--- src/rtl/twos_decode.sv ---
// Bit-serial two's-complement to sign-magnitude converter, one word per handshake.
// Latency: out_valid rises W cycles after the accept edge; next accept at least W+2 cycles later.
// Backpressure: result held frozen in DONE until out_ready; in_ready low outside IDLE.
module twos_decode #(
    parameter int W = 12
) (
    input  logic         t_clk,
    input  logic         t_rst,
    input  logic         in_valid,
    output logic         in_ready,
    input  logic [W-1:0] in_data,
    output logic         out_valid,
    input  logic         out_ready,
    output logic         out_sign,
    output logic [W-1:0] out_mag,
    output logic         busy
);

    localparam int CW = (W > 2) ? $clog2(W) : 1;
    localparam logic [CW-1:0] LAST_CNT = CW'(W - 1);

    typedef enum logic [1:0] {
        S_IDLE  = 2'd0,
        S_SHIFT = 2'd1,
        S_DONE  = 2'd2
    } state_t;

    state_t          state_q;
    logic [W-1:0]    src_q;
    logic [W-1:0]    mag_q;
    logic [CW-1:0]   cnt_q;
    logic            seen_q;
    logic            sign_q;
    logic            valid_q;

    logic            bit_b;
    logic            bit_m;
    logic [W-1:0]    src_d;
    logic [W-1:0]    mag_d;
    logic [CW-1:0]   cnt_d;
    logic            seen_d;

    // One serial step: copy bits up to the first 1 of a negative word, invert the rest.
    always_comb begin
        bit_b  = src_q[0];
        bit_m  = (sign_q & seen_q) ? ~bit_b : bit_b;
        src_d  = {1'b0, src_q[W-1:1]};
        mag_d  = {bit_m, mag_q[W-1:1]};
        cnt_d  = cnt_q + 1'b1;
        seen_d = seen_q | bit_b;
    end

    // Control FSM with all datapath and output registers.
    always_ff @(posedge t_clk or posedge t_rst) begin
        if (t_rst) begin
            state_q <= S_IDLE;
            src_q   <= '0;
            mag_q   <= '0;
            cnt_q   <= '0;
            seen_q  <= 1'b0;
            sign_q  <= 1'b0;
            valid_q <= 1'b0;
        end else begin
            case (state_q)
                S_IDLE: begin
                    // in_ready is high throughout IDLE, so in_valid alone is the accept.
                    if (in_valid) begin
                        src_q   <= in_data;
                        sign_q  <= in_data[W-1];
                        seen_q  <= 1'b0;
                        cnt_q   <= '0;
                        mag_q   <= '0;
                        state_q <= S_SHIFT;
                    end
                end
                S_SHIFT: begin
                    src_q  <= src_d;
                    mag_q  <= mag_d;
                    seen_q <= seen_d;
                    cnt_q  <= cnt_d;
                    if (cnt_q == LAST_CNT) begin
                        state_q <= S_DONE;
                        valid_q <= 1'b1;
                    end
                end
                S_DONE: begin
                    // Result stays frozen; no new accept in the release cycle.
                    if (out_ready) begin
                        state_q <= S_IDLE;
                        valid_q <= 1'b0;
                    end
                end
                default: begin
                    state_q <= S_IDLE;
                    valid_q <= 1'b0;
                end
            endcase
        end
    end

    // Handshake status is decoded from state only; no input reaches an output combinationally.
    always_comb begin
        in_ready = (state_q == S_IDLE);
        busy     = (state_q != S_IDLE);
    end

    assign out_valid = valid_q;
    assign out_sign  = sign_q;
    assign out_mag   = mag_q;

endmodule

--- config.mk ---
export PLATFORM = ihp-sg13g2
export DESIGN_NAME = twos_decode
export DESIGN_NICKNAME = d
export VERILOG_FILES = /design/src/rtl/twos_decode.sv
export SDC_FILE = /design/constraint.sdc
export NUM_CORES = 1
export LEC_CHECK = 0
export BUFFER_PORTS_ARGS = -buffer_cell sg13g2_buf_2
export CORE_MARGIN = 20
export CORE_UTILIZATION = 42
export CTS_CLUSTER_SIZE = 5
export DETAILED_ROUTE_END_ITERATION = 6
export PLACE_DENSITY_LB_ADDON = 0.1
export SETUP_SLACK_MARGIN = 0.5
export SKIP_LAST_GASP = 1
export SLEW_MARGIN = 5
export SYNTH_ARGS = -nofsm -noshare
export SYNTH_HDL_FRONTEND = slang
export SYNTH_SLANG_ARGS = --single-unit
--- constraint.sdc ---
create_clock -name t_clk -period 1.1 [get_ports t_clk]
set_input_delay 0.11 -clock t_clk [delete_from_list [all_inputs] [get_ports t_clk]]
set_output_delay 0.11 -clock t_clk [all_outputs]
set_load 0.005 [all_outputs]
Word level (Yosys, flattened, before mapping)
Cells that the tools add are included.
- multiplexer cells: 16
- reduce and logical (&&, ||, !) cells: 7
- $add $sub $neg: 1
- bitwise operators: 4
- eq/ne operators: 6
- operators by type and width (operator ; number):
    $pmux 12 s2 ; 2
    $mux 12 ; 2
    $pmux 4 s2 ; 1
    $mux 2 ; 3
    $ne 2x2->1 const B ; 3
    $pmux 2 s3 ; 1
    $reduce_and 3->1 ; 2
    $add 4x1->4 const B ; 1
    $eq 4x4->1 const B ; 1
    $mux 1 ; 4
    $mux 4 ; 1
    $reduce_and 2->1 ; 2
    $reduce_bool 2->1 ; 2
    $pmux 1 s3 ; 1
    $eq 2x1->1 const B ; 1
    $eq 2x2->1 const B ; 1
    $logic_not 2->1 ; 1
    $not 1->1 ; 2
    $pmux 1 s2 ; 1
    $and 1x1->1 ; 1
    $or 1x1->1 ; 1
- input port bits: 16
- register bits after elaboration: 33

Depth between registers and ports, before layout
Gate-level depths: netlist of the first run.
- depth after elaboration: 3
- mapped depth: 6
- mapped depth without buffers: 5

Least setup slack after synthesis of the first run
Ideal clock, no wire load.
- path kind: flip-flop to flip-flop
- start point: reg state_q[0]
- end point: reg src_q[0]
- buffers on the path: 1
- setup slack: 0.279 ns
- cell stages (with the launch flop): 5
- arrival time: 0.699 ns
- path through: dfrbpq_1 > nor2b_2 > buf_8 > mux2_1 > mux2_1
- longest elaborated chain between the ends: 3
- elaborated cells on any way between the ends: 6
- RTL lines (element ; RTL line ; RTL):
    start: declaration ; 28 ; state_t state_q;
    start signal: assignment ; 56 ; state_q <= S_IDLE;
    start signal: assignment ; 73 ; state_q <= S_SHIFT;
    start signal: assignment ; 82 ; state_q <= S_DONE;
    $eq 2x1->1 or $logic_not 2->1 (tied branches) ; 64 ; case (state_q)
    $reduce_bool 2->1 (no source line) or $ne 2x2->1 (tied branches) ; n/a ;
    $reduce_and 2->1 (no source line) ; n/a ;
    end signal: assignment ; 68 ; src_q <= in_data;
    end signal: assignment ; 77 ; src_q <= src_d;
    end: declaration ; 29 ; logic [W-1:0] src_q;
Parallel ways exist; a longest one is shown, timed or not.
A chain may end at the register's enable or synchronous reset.

Final worst setup path of the first run
- start point: reg state_q[1]
- end point: reg src_q[0]
The elaborated chain is that of the path after synthesis.

==> results of run 1 <==
[cell type report]
class / count / share of cell area (%)
clock buffers: 9 / 3.561
clock inverters: 7 / 1.039
inverters: 18 / 2.967
multi-input cells: 86 / 24.98
flip-flops and latches: 33 / 44.76
repair buffers: 74 / 22.70
[timing repair]
item / CTS / global route
gates resized for setup: 41 / 15
pin swaps: 7 / 8
setup buffers: 22 / 5
endpoints found under the setup margin: 47 / 49
[sequential cells by signal (all words and copies together) (netlist names)]
name / flops
out_mag: 12
src_q: 12
cnt_q: 4
state_q: 2
out_sign: 1
out_valid: 1
seen_q: 1
[power by group]
part | total [W] | internal [W] | switching [W]
clock network | 0.000613 | 0.000318 | 0.000295
logic | 0.00184 | 0.00106 | 0.000778
registers | 0.00255 | 0.00236 | 0.000185
[cells in the mapped netlist, drive strengths merged]
library cell | count | share of area [%]
dfrbpq | 33 | 59
inv | 18 | 3.6
o21ai | 17 | 5.6
nand2 | 16 | 4.4
a22oi | 14 | 5.5
a21oi | 11 | 3.6
nor2b | 10 | 3.4
buf | 8 | 6.2
mux2 | 7 | 4.6
nor3 | 3 | 0.99
a21o | 2 | 0.93
nor2 | 2 | 0.53
and2 | 1 | 0.33
nand3 | 1 | 0.33
or2 | 1 | 0.33
xnor2 | 1 | 0.53
[routing by layer]
| layer | global-route usage (%) | vias up |
|---|---|---|
| Metal1 | - | 675 |
| Metal2 | 13.96 | 513 |
| Metal3 | 7.631 | 12 |
| Metal4 | 0 | 0 |
| Metal5 | 0 | - |
[cell families (layout without fill, tap and decap cells)]
kind of cell,after synthesis,in the layout
flops,33,33
xor+xnor,1,1
simple gates,34,34
mux,7,7
compound gates,44,44
buf+inv,26,108
[through the flow]
step	utilization [%]	cell area, um^2	std cells	total power, W
detailed placement	49.40	3012	184	0.003801
global placement	49.40	3012	184	0.003777
global route	60.18	3669	227	0.005306
floorplan	-	2749	145	0.003498
CTS	57.74	3520	222	0.004842
finish	60.18	3669	227	0.004998
[final timing paths]
kind	start	end	slack [ns]	cells after the start
max	state_q[1]	src_q[0]	0.24	5
min	in_data[11]	out_sign	0.1	2
max reg2reg	state_q[1]	src_q[0]	0.24	5
min reg2reg	src_q[9]	src_q[9]	0.29	2
max in group asynchronous	t_rst	src_q[5]	0.65	3
min in group asynchronous	t_rst	out_mag[1]	0.15	2
==> out/qor.csv, run 1 <==
stage,metric,value,unit
place,gp_congestion,0.4531,
route,metal2_length,2.929,mm
cts,cts_tree,done,
worst_setup_path,cp-start-kind,flip-flop,
route,drt_iter0_markers,34,
yosys,synth_comb_area_leader,compound AO/OA/AOI/OAI gates,
layout,final_cell_mix,"buf_2, buf_1, inv_1",
sta,worst_slack,0.2402,ns
sta,finalHoldViolations,0,
cts,root_buffer,buf_4,
layout,syn_to_final_growth,33.73,%
route,finalWirelength,5.013,mm
sta,rsz0062_at_grt,true,
route,wl_metal4,100,um
route,wl_per_cell,22.08,um
yosys,syn_area,2743,um^2
die,die_h,120.8,um
die,dieArea,14600,um^2
yosys,synth.avg_cell_area,18.92,um^2
grt,first_global_vias,1304,
layout,seq_area,1642,um^2
yosys,synth_xor_area_share,0.5292,%
die,core_area,6096,um^2
cts,cts_made_buffers,9,
worst_setup_path,path_buf_inv,2,
sta,skew,0.003990,ns
yosys,synth_fp_nets,161,
route,metal3_length,1.983,mm
sta,setup_viol,0,
status,status,completed,
worst_hold_path,hold_class,primary input to flip-flop,
sta,relSlewSlack,90.45,%
grt,grt_max_degree,9,
worst_setup_path,crit_fanout,6,
sta,post-route-min-period,0.8598,ns
yosys,synthCells,145,
route,highest_layer,Metal4,
die,fp.dieW,120.8,um
pwr,ir_drop,11860,uV
route,viasPerCell,5.286,
route,drc,0,
grt,antenna_found_initial,0,
yosys,muxShareOfSynthArea,4.631,%
layout,n_fill_cell,344,
layout,layout_commonest_cell,buf_2,
place,dp_hpwl,3.452,mm
worst_setup_path,endpoint_kind,flip-flop,
job,maxCapViolations,0,
worst_setup_path,cp.required,1.20,ns
sta,min_period_over_period,78.17,%
worst_setup_path,cpLargestDelayFamily,multiplexers,
sta,fmax,1163,MHz
layout,multi_input_area,916.3,um^2
worst_setup_path,crit_path_top_delay_cell,dfrbpq_2,
sta,hold-worst-slack,0.09687,ns
sta,drv_fanout,0,
cts,clock_latency,0.22,ns
worst_setup_path,slowest_delay,0.20,ns
grt,grt_usage,5.198,%
cts,clk_pin_slew,0.04,ns
grt,grt.overflow.total,0,
yosys,synthSimpleGateAreaFrac,10.32,%
route,via_count,1200,
place,portBuffers,31,
yosys,ys_types,20,
worst_setup_path,crit_arrival,0.96,ns
grt,grt_pass1_wl,8.107,mm
layout,drive_above_1_share,39.65,%
route,first_pass_iters,4,
cts,cts_htree_levels,3,
worst_setup_path,crit_top_cell,mux2_1,
layout,nets,238,
die,num_rows,20,
worst_setup_path,path_cells,"buf_4, nor2b_2, buf_8, mux2_1, mux2_1",
sta,final_max_slew_viol_count,0,
worst_setup_path,crit_type,flip-flop to flip-flop,
yosys,ys_warn_count,1,
die,taps,0,
sta,tightest_slew,0.2396,ns
layout,antennaDiodeCount,0,
die,initial_utilization,45.00,%
die,top_level_ports,32,
yosys,ys_seq_area_share,58.94,%
pwr,power.leakage,174.0,nW
route,antenna_left,0,
cts,clockBufferDepth,2,
pwr,powerDensity,1362,nW/um^2
yosys,ys_ff_latch,33,
place,preCtsSetupSlack,0.1392,ns
sta,tns,0,ns
cts,cts_sinks,33,
cts,cts_hold_buf,0,
yosys,synth_compound_area_share,15.72,%
Note: power is estimated with default switching activity, not from simulation.
==> inputs of run 2 (changes only) <==
Clock period 1.1 ns to 0.8 ns, I/O delays scaled along.
==> out/qor.csv, run 2 (same netlist as run 1, synthesis figures left out) <==
stage,metric,value,unit
worst_hold_path,min-delay-start,in_data[11],
die,taps,0,
layout,syn_to_final_growth,37.57,%
route,finalWirelength,5.357,mm
layout,layout_commonest_cell,buf_2,
worst_setup_path,cp-start-kind,flip-flop,
route,drt_iter0_markers,54,
sta,rsz0062_at_grt,true,
sta,tns,-1.145,ns
sta,setup_viol,26,
worst_setup_path,ff2ff_setup_slack,-0.07,ns
die,core_area,6096,um^2
worst_hold_path,hold_class,primary input to flip-flop,
worst_hold_path,min_to,out_sign,
layout,final_area,3774,um^2
pwr,power.leakage,176.0,nW
route,wl_metal4,63,um
sta,relSlewSlack,94.37,%
sta,fmax,1143,MHz
die,initial_utilization,45.00,%
pwr,powerDensity,1842,nW/um^2
worst_setup_path,crit_top_cell,o21ai_1,
layout,drive_above_1_share,42.92,%
die,fp.dieW,120.8,um
cts,cts_htree_levels,3,
worst_setup_path,slowest_delay,0.20,ns
status,failed_checks,setup timing,
worst_setup_path,rr_worst_depth,6,
place,dp_hpwl,3.648,mm
place,preCtsSetupSlack,-0.05311,ns
route,metal3_length,2.112,mm
die,top_level_ports,32,
cts,clock_latency,0.22,ns
worst_setup_path,r2r_start,state_q[0],
worst_setup_path,path_cells,"o21ai_1, buf_2, buf_8, buf_16, nand2_2, o21ai_1",
sta,skew,0.004789,ns
sta,final_max_slew_viol_count,0,
cts,root_buffer,buf_4,
layout,utilization,61.90,%
worst_setup_path,crit_path_top_delay_cell,dfrbpq_2,
worst_setup_path,endpoint_kind,flip-flop,
place,gp_congestion,0.4670,
route,first_pass_iters,4,
grt,grt.overflow.total,0,
grt,antenna_found_initial,0,
die,die_h,120.8,um
worst_setup_path,cp.required,0.89,ns
sta,finalHoldViolations,0,
worst_hold_path,holdPathStages,2,
cts,clk_pin_slew,0.04,ns
sta,post-route-min-period,0.8750,ns
grt,grt_pass1_wl,8.337,mm
worst_setup_path,crit_fanout,8,
place,placed_area,3186,um^2
route,drc,0,
status,status,finished with violations,
cts,cts_sinks,33,
grt,grt_usage,5.319,%
worst_setup_path,crit_type,flip-flop to flip-flop,
die,dieArea,14600,um^2
route,metal2_length,3.181,mm
sta,hold-worst-slack,0.06845,ns
cts,clockBufferDepth,2,
die,num_rows,20,
layout,antennaDiodeCount,0,
cts,cts_tree,done,
layout,final_cell_mix,"buf_2, buf_1, inv_1",
worst_setup_path,crit_arrival,0.96,ns
sta,tightest_slew,0.1411,ns
worst_setup_path,r2r_end,src_q[4],
grt,first_global_vias,1309,
sta,min_period_over_period,109.4,%
route,wl_per_cell,22.99,um
grt,grt_max_degree,9,
sta,worst_slack,-0.07499,ns
layout,nets,244,
cts,cts_made_buffers,9,
pwr,ir_drop,15130,uV
route,via_count,1284,
worst_setup_path,crit_start,state_q[0],
route,antenna_left,0,
sta,drv_fanout,0,
job,maxCapViolations,0,
route,viasPerCell,5.511,
place,portBuffers,31,
[run 2: cell count changes in the layout (fill, tap and decap cells not counted), sizes merged]
cell / previous run / this run
buf: 83 / 89
[run 2: report_power, final]
group	switching (W)	total (W)	internal (W)
Sequential	0.000264	0.00351	0.00325
Combinational	0.00110	0.00257	0.00147
Clock	0.000431	0.000870	0.000438
[run 2: layer usage]
layer | global-route usage (%) | part of all wire (%)
Metal4 | 0 | 1.2
Metal3 | 7.556 | 39
Metal2 | 14.62 | 59
Metal5 | 0 | 0
[run 2: how the worst max path moves through the flow]
stage / to / slack, ns
6_report: src_q[4] / -0.07
5_1_grt: src_q[4] / -0.13
4_1_cts: src_q[4] / -0.06
3_5_place_dp: out_mag[2] / -0.05
3_3_place_gp: out_mag[2] / -0.02
2_1_floorplan: src_q[0] / 0.02
[run 2: cell type report]
type | instances | area (um^2)
clock inverter | 7 | 38.10
inverter | 18 | 114.3
multi-input combinational | 86 | 921.7
clock buffer | 9 | 130.6
fill | 312 | 2322
sequential | 33 | 1642
timing repair buffer | 80 | 927.2
[run 2: what timing repair did]
item | CTS | global route
setup endpoints to repair | 65 | 49
gates resized for setup | 37 | 15
setup buffers | 16 | 7
pin swaps | 11 | 11
hold buffers | 0 | 0
[run 2: through the flow]
step	total power (W)	instances
2_1_floorplan	0.004812	145
3_3_place_gp	0.005448	194
3_5_place_dp	0.005518	194
4_1_cts	0.006774	226
5_1_grt	0.007357	233
6_report	0.006950	233
[run 2: worst max-delay path, delay by kind of cell (launching register included)]
family                 cells  cell delay [ns]
and+or+nand+nor            1             0.05
buffers and inverters      3             0.29
AOI/OAI and AO/OA          2             0.20
DFF                        1             0.20
==> inputs of run 3 (changes only) <==
Clock period 0.8 ns to 1 ns, I/O delays scaled along.
==> out/qor.csv, run 3 (same netlist as run 1, synthesis figures left out) <==
stage,metric,value,unit
worst_setup_path,crit_fanout,3,
layout,nets,252,
die,die_h,120.8,um
cts,clockBufferDepth,2,
worst_setup_path,crit_arrival,0.76,ns
worst_setup_path,crit_type,flip-flop to output port,
cts,cts_sinks,33,
worst_setup_path,endpoint_kind,output port,
route,antenna_left,0,
pwr,ir_drop,7182,uV
sta,worst_slack,0.1391,ns
cts,cts_hold_buf,0,
die,top_level_ports,32,
route,first_pass_iters,4,
pwr,power.leakage,171.4,nW
route,viasPerCell,5.357,
worst_setup_path,cp.required,0.90,ns
cts,clk_pin_slew,0.04,ns
cts,cts_made_buffers,9,
sta,finalHoldViolations,0,
sta,final_max_slew_viol_count,0,
worst_setup_path,cp-start-kind,flip-flop,
route,via_count,1291,
sta,setup_viol,0,
sta,relSlewSlack,90.55,%
sta,post-route-min-period,0.8609,ns
die,num_rows,20,
grt,grt.overflow.total,0,
route,wl_per_cell,21.98,um
sta,skew,0.004956,ns
route,wl_metal4,165,um
layout,syn_to_final_growth,38.23,%
layout,multi_input_area,918.1,um^2
place,dp_hpwl,3.476,mm
cts,clock_latency,0.22,ns
job,maxCapViolations,0,
status,status,completed,
route,metal3_length,2.018,mm
cts,cts_tree,done,
die,initial_utilization,45.00,%
sta,min_period_over_period,86.09,%
layout,antennaDiodeCount,0,
sta,tns,0,ns
pwr,powerDensity,1502,nW/um^2
grt,grt_max_degree,9,
worst_setup_path,crit_path_top_delay_cell,dfrbpq_2,
worst_setup_path,slowest_delay,0.20,ns
layout,seq_area,1642,um^2
layout,n_fill_cell,323,
worst_hold_path,hold_class,primary input to flip-flop,
worst_setup_path,crit_top_cell,buf_2,
die,dieArea,14600,um^2
place,portBuffers,31,
route,drc,0,
sta,tightest_slew,0.2371,ns
route,metal2_length,3.109,mm
place,dp_cells,184,
die,core_area,6096,um^2
route,drt_iter0_markers,41,
die,fp.dieW,120.8,um
route,finalWirelength,5.297,mm
grt,antenna_found_initial,0,
place,gp_congestion,0.4854,
cts,cts_htree_levels,3,
cts,root_buffer,buf_4,
layout,final_cell_mix,"buf_2, buf_1, inv_1",
sta,drv_fanout,0,
place,preCtsSetupSlack,0.06155,ns
grt,grt_pass1_wl,7.920,mm
layout,layout_commonest_cell,buf_2,
die,taps,0,
sta,fmax,1162,MHz
grt,first_global_vias,1322,
worst_setup_path,path_cells,"buf_2, buf_8, inv_8, nand2_2, inv_2, buf_2",
layout,instances_no_fill,241,
grt,grt_usage,5.048,%
sta,rsz0062_at_grt,true,
layout,drive_above_1_share,39.83,%
## run 3: cell count changes in the layout (fill, tap and decap cells not counted), sizes merged
| cell | previous run | this run |
|---|---|---|
| buf | 89 | 97 |
## run 3: timing repair
| action | in CTS | in global routing |
|---|---|---|
| pin swaps | 5 | 24 |
| setup buffers | 28 | 13 |
| gates resized for setup | 31 | 27 |
| endpoints found under the setup margin | 49 | 49 |
| gates cloned | 0 | 0 |
## run 3: layout make-up
type / instances / share of cell area [%]
sequential: 33 / 43.30
timing repair buffer: 88 / 24.78
multi-input combinational: 86 / 24.21
clock buffer: 9 / 3.445
inverter: 18 / 3.254
clock inverter: 7 / 1.005
## run 3: power by group
part	internal (W)	switching, W
registers	0.00260	0.000210
clock network	0.000350	0.000326
logic	0.00129	0.000915
total	0.00424	0.00145
## run 3: layer usage
metal	vias up	track usage [%]	share of wire, %
Metal5	-	0	0.076
Metal4	2	0	3.1
Metal3	29	7.431	38
Metal2	560	13.53	59
Metal1	700	-	-
## run 3: path summary, 6_finish.rpt
path / slack (ns) / startpoint / endpoint / cells past startpoint
setup / recovery: 0.14 / state_q[0] / in_ready / 6
max in group asynchronous: 0.56 / t_rst / src_q[5] / 4
hold reg to reg: 0.29 / src_q[10] / src_q[10] / 2
min in group asynchronous: 0.11 / t_rst / out_mag[9] / 2
hold / removal: 0.09 / in_data[11] / out_sign / 2
setup reg to reg: 0.14 / state_q[0] / src_q[1] / 4
## run 3: worst max-delay path: cells and delay by family (launching register included)
family,cells,cell delay (ns)
flip-flops,1,0.20
AND/OR/NAND/NOR,1,0.05
buffers and inverters,5,0.29
## run 3: through the flow
stage / hold WS [ns] / total power [W] / util (%) / instance area, um^2
after global placement: 0.2729 / 0.004173 / 49.55 / 3021
after detailed placement: 0.2823 / 0.004207 / 49.55 / 3021
final: 0.08617 / 0.005694 / 62.20 / 3792
after global routing: 0.06681 / 0.006022 / 62.20 / 3792
after CTS: 0.07612 / 0.005283 / 57.53 / 3507
after floorplan: 0.2312 / 0.003848 / - / 2752
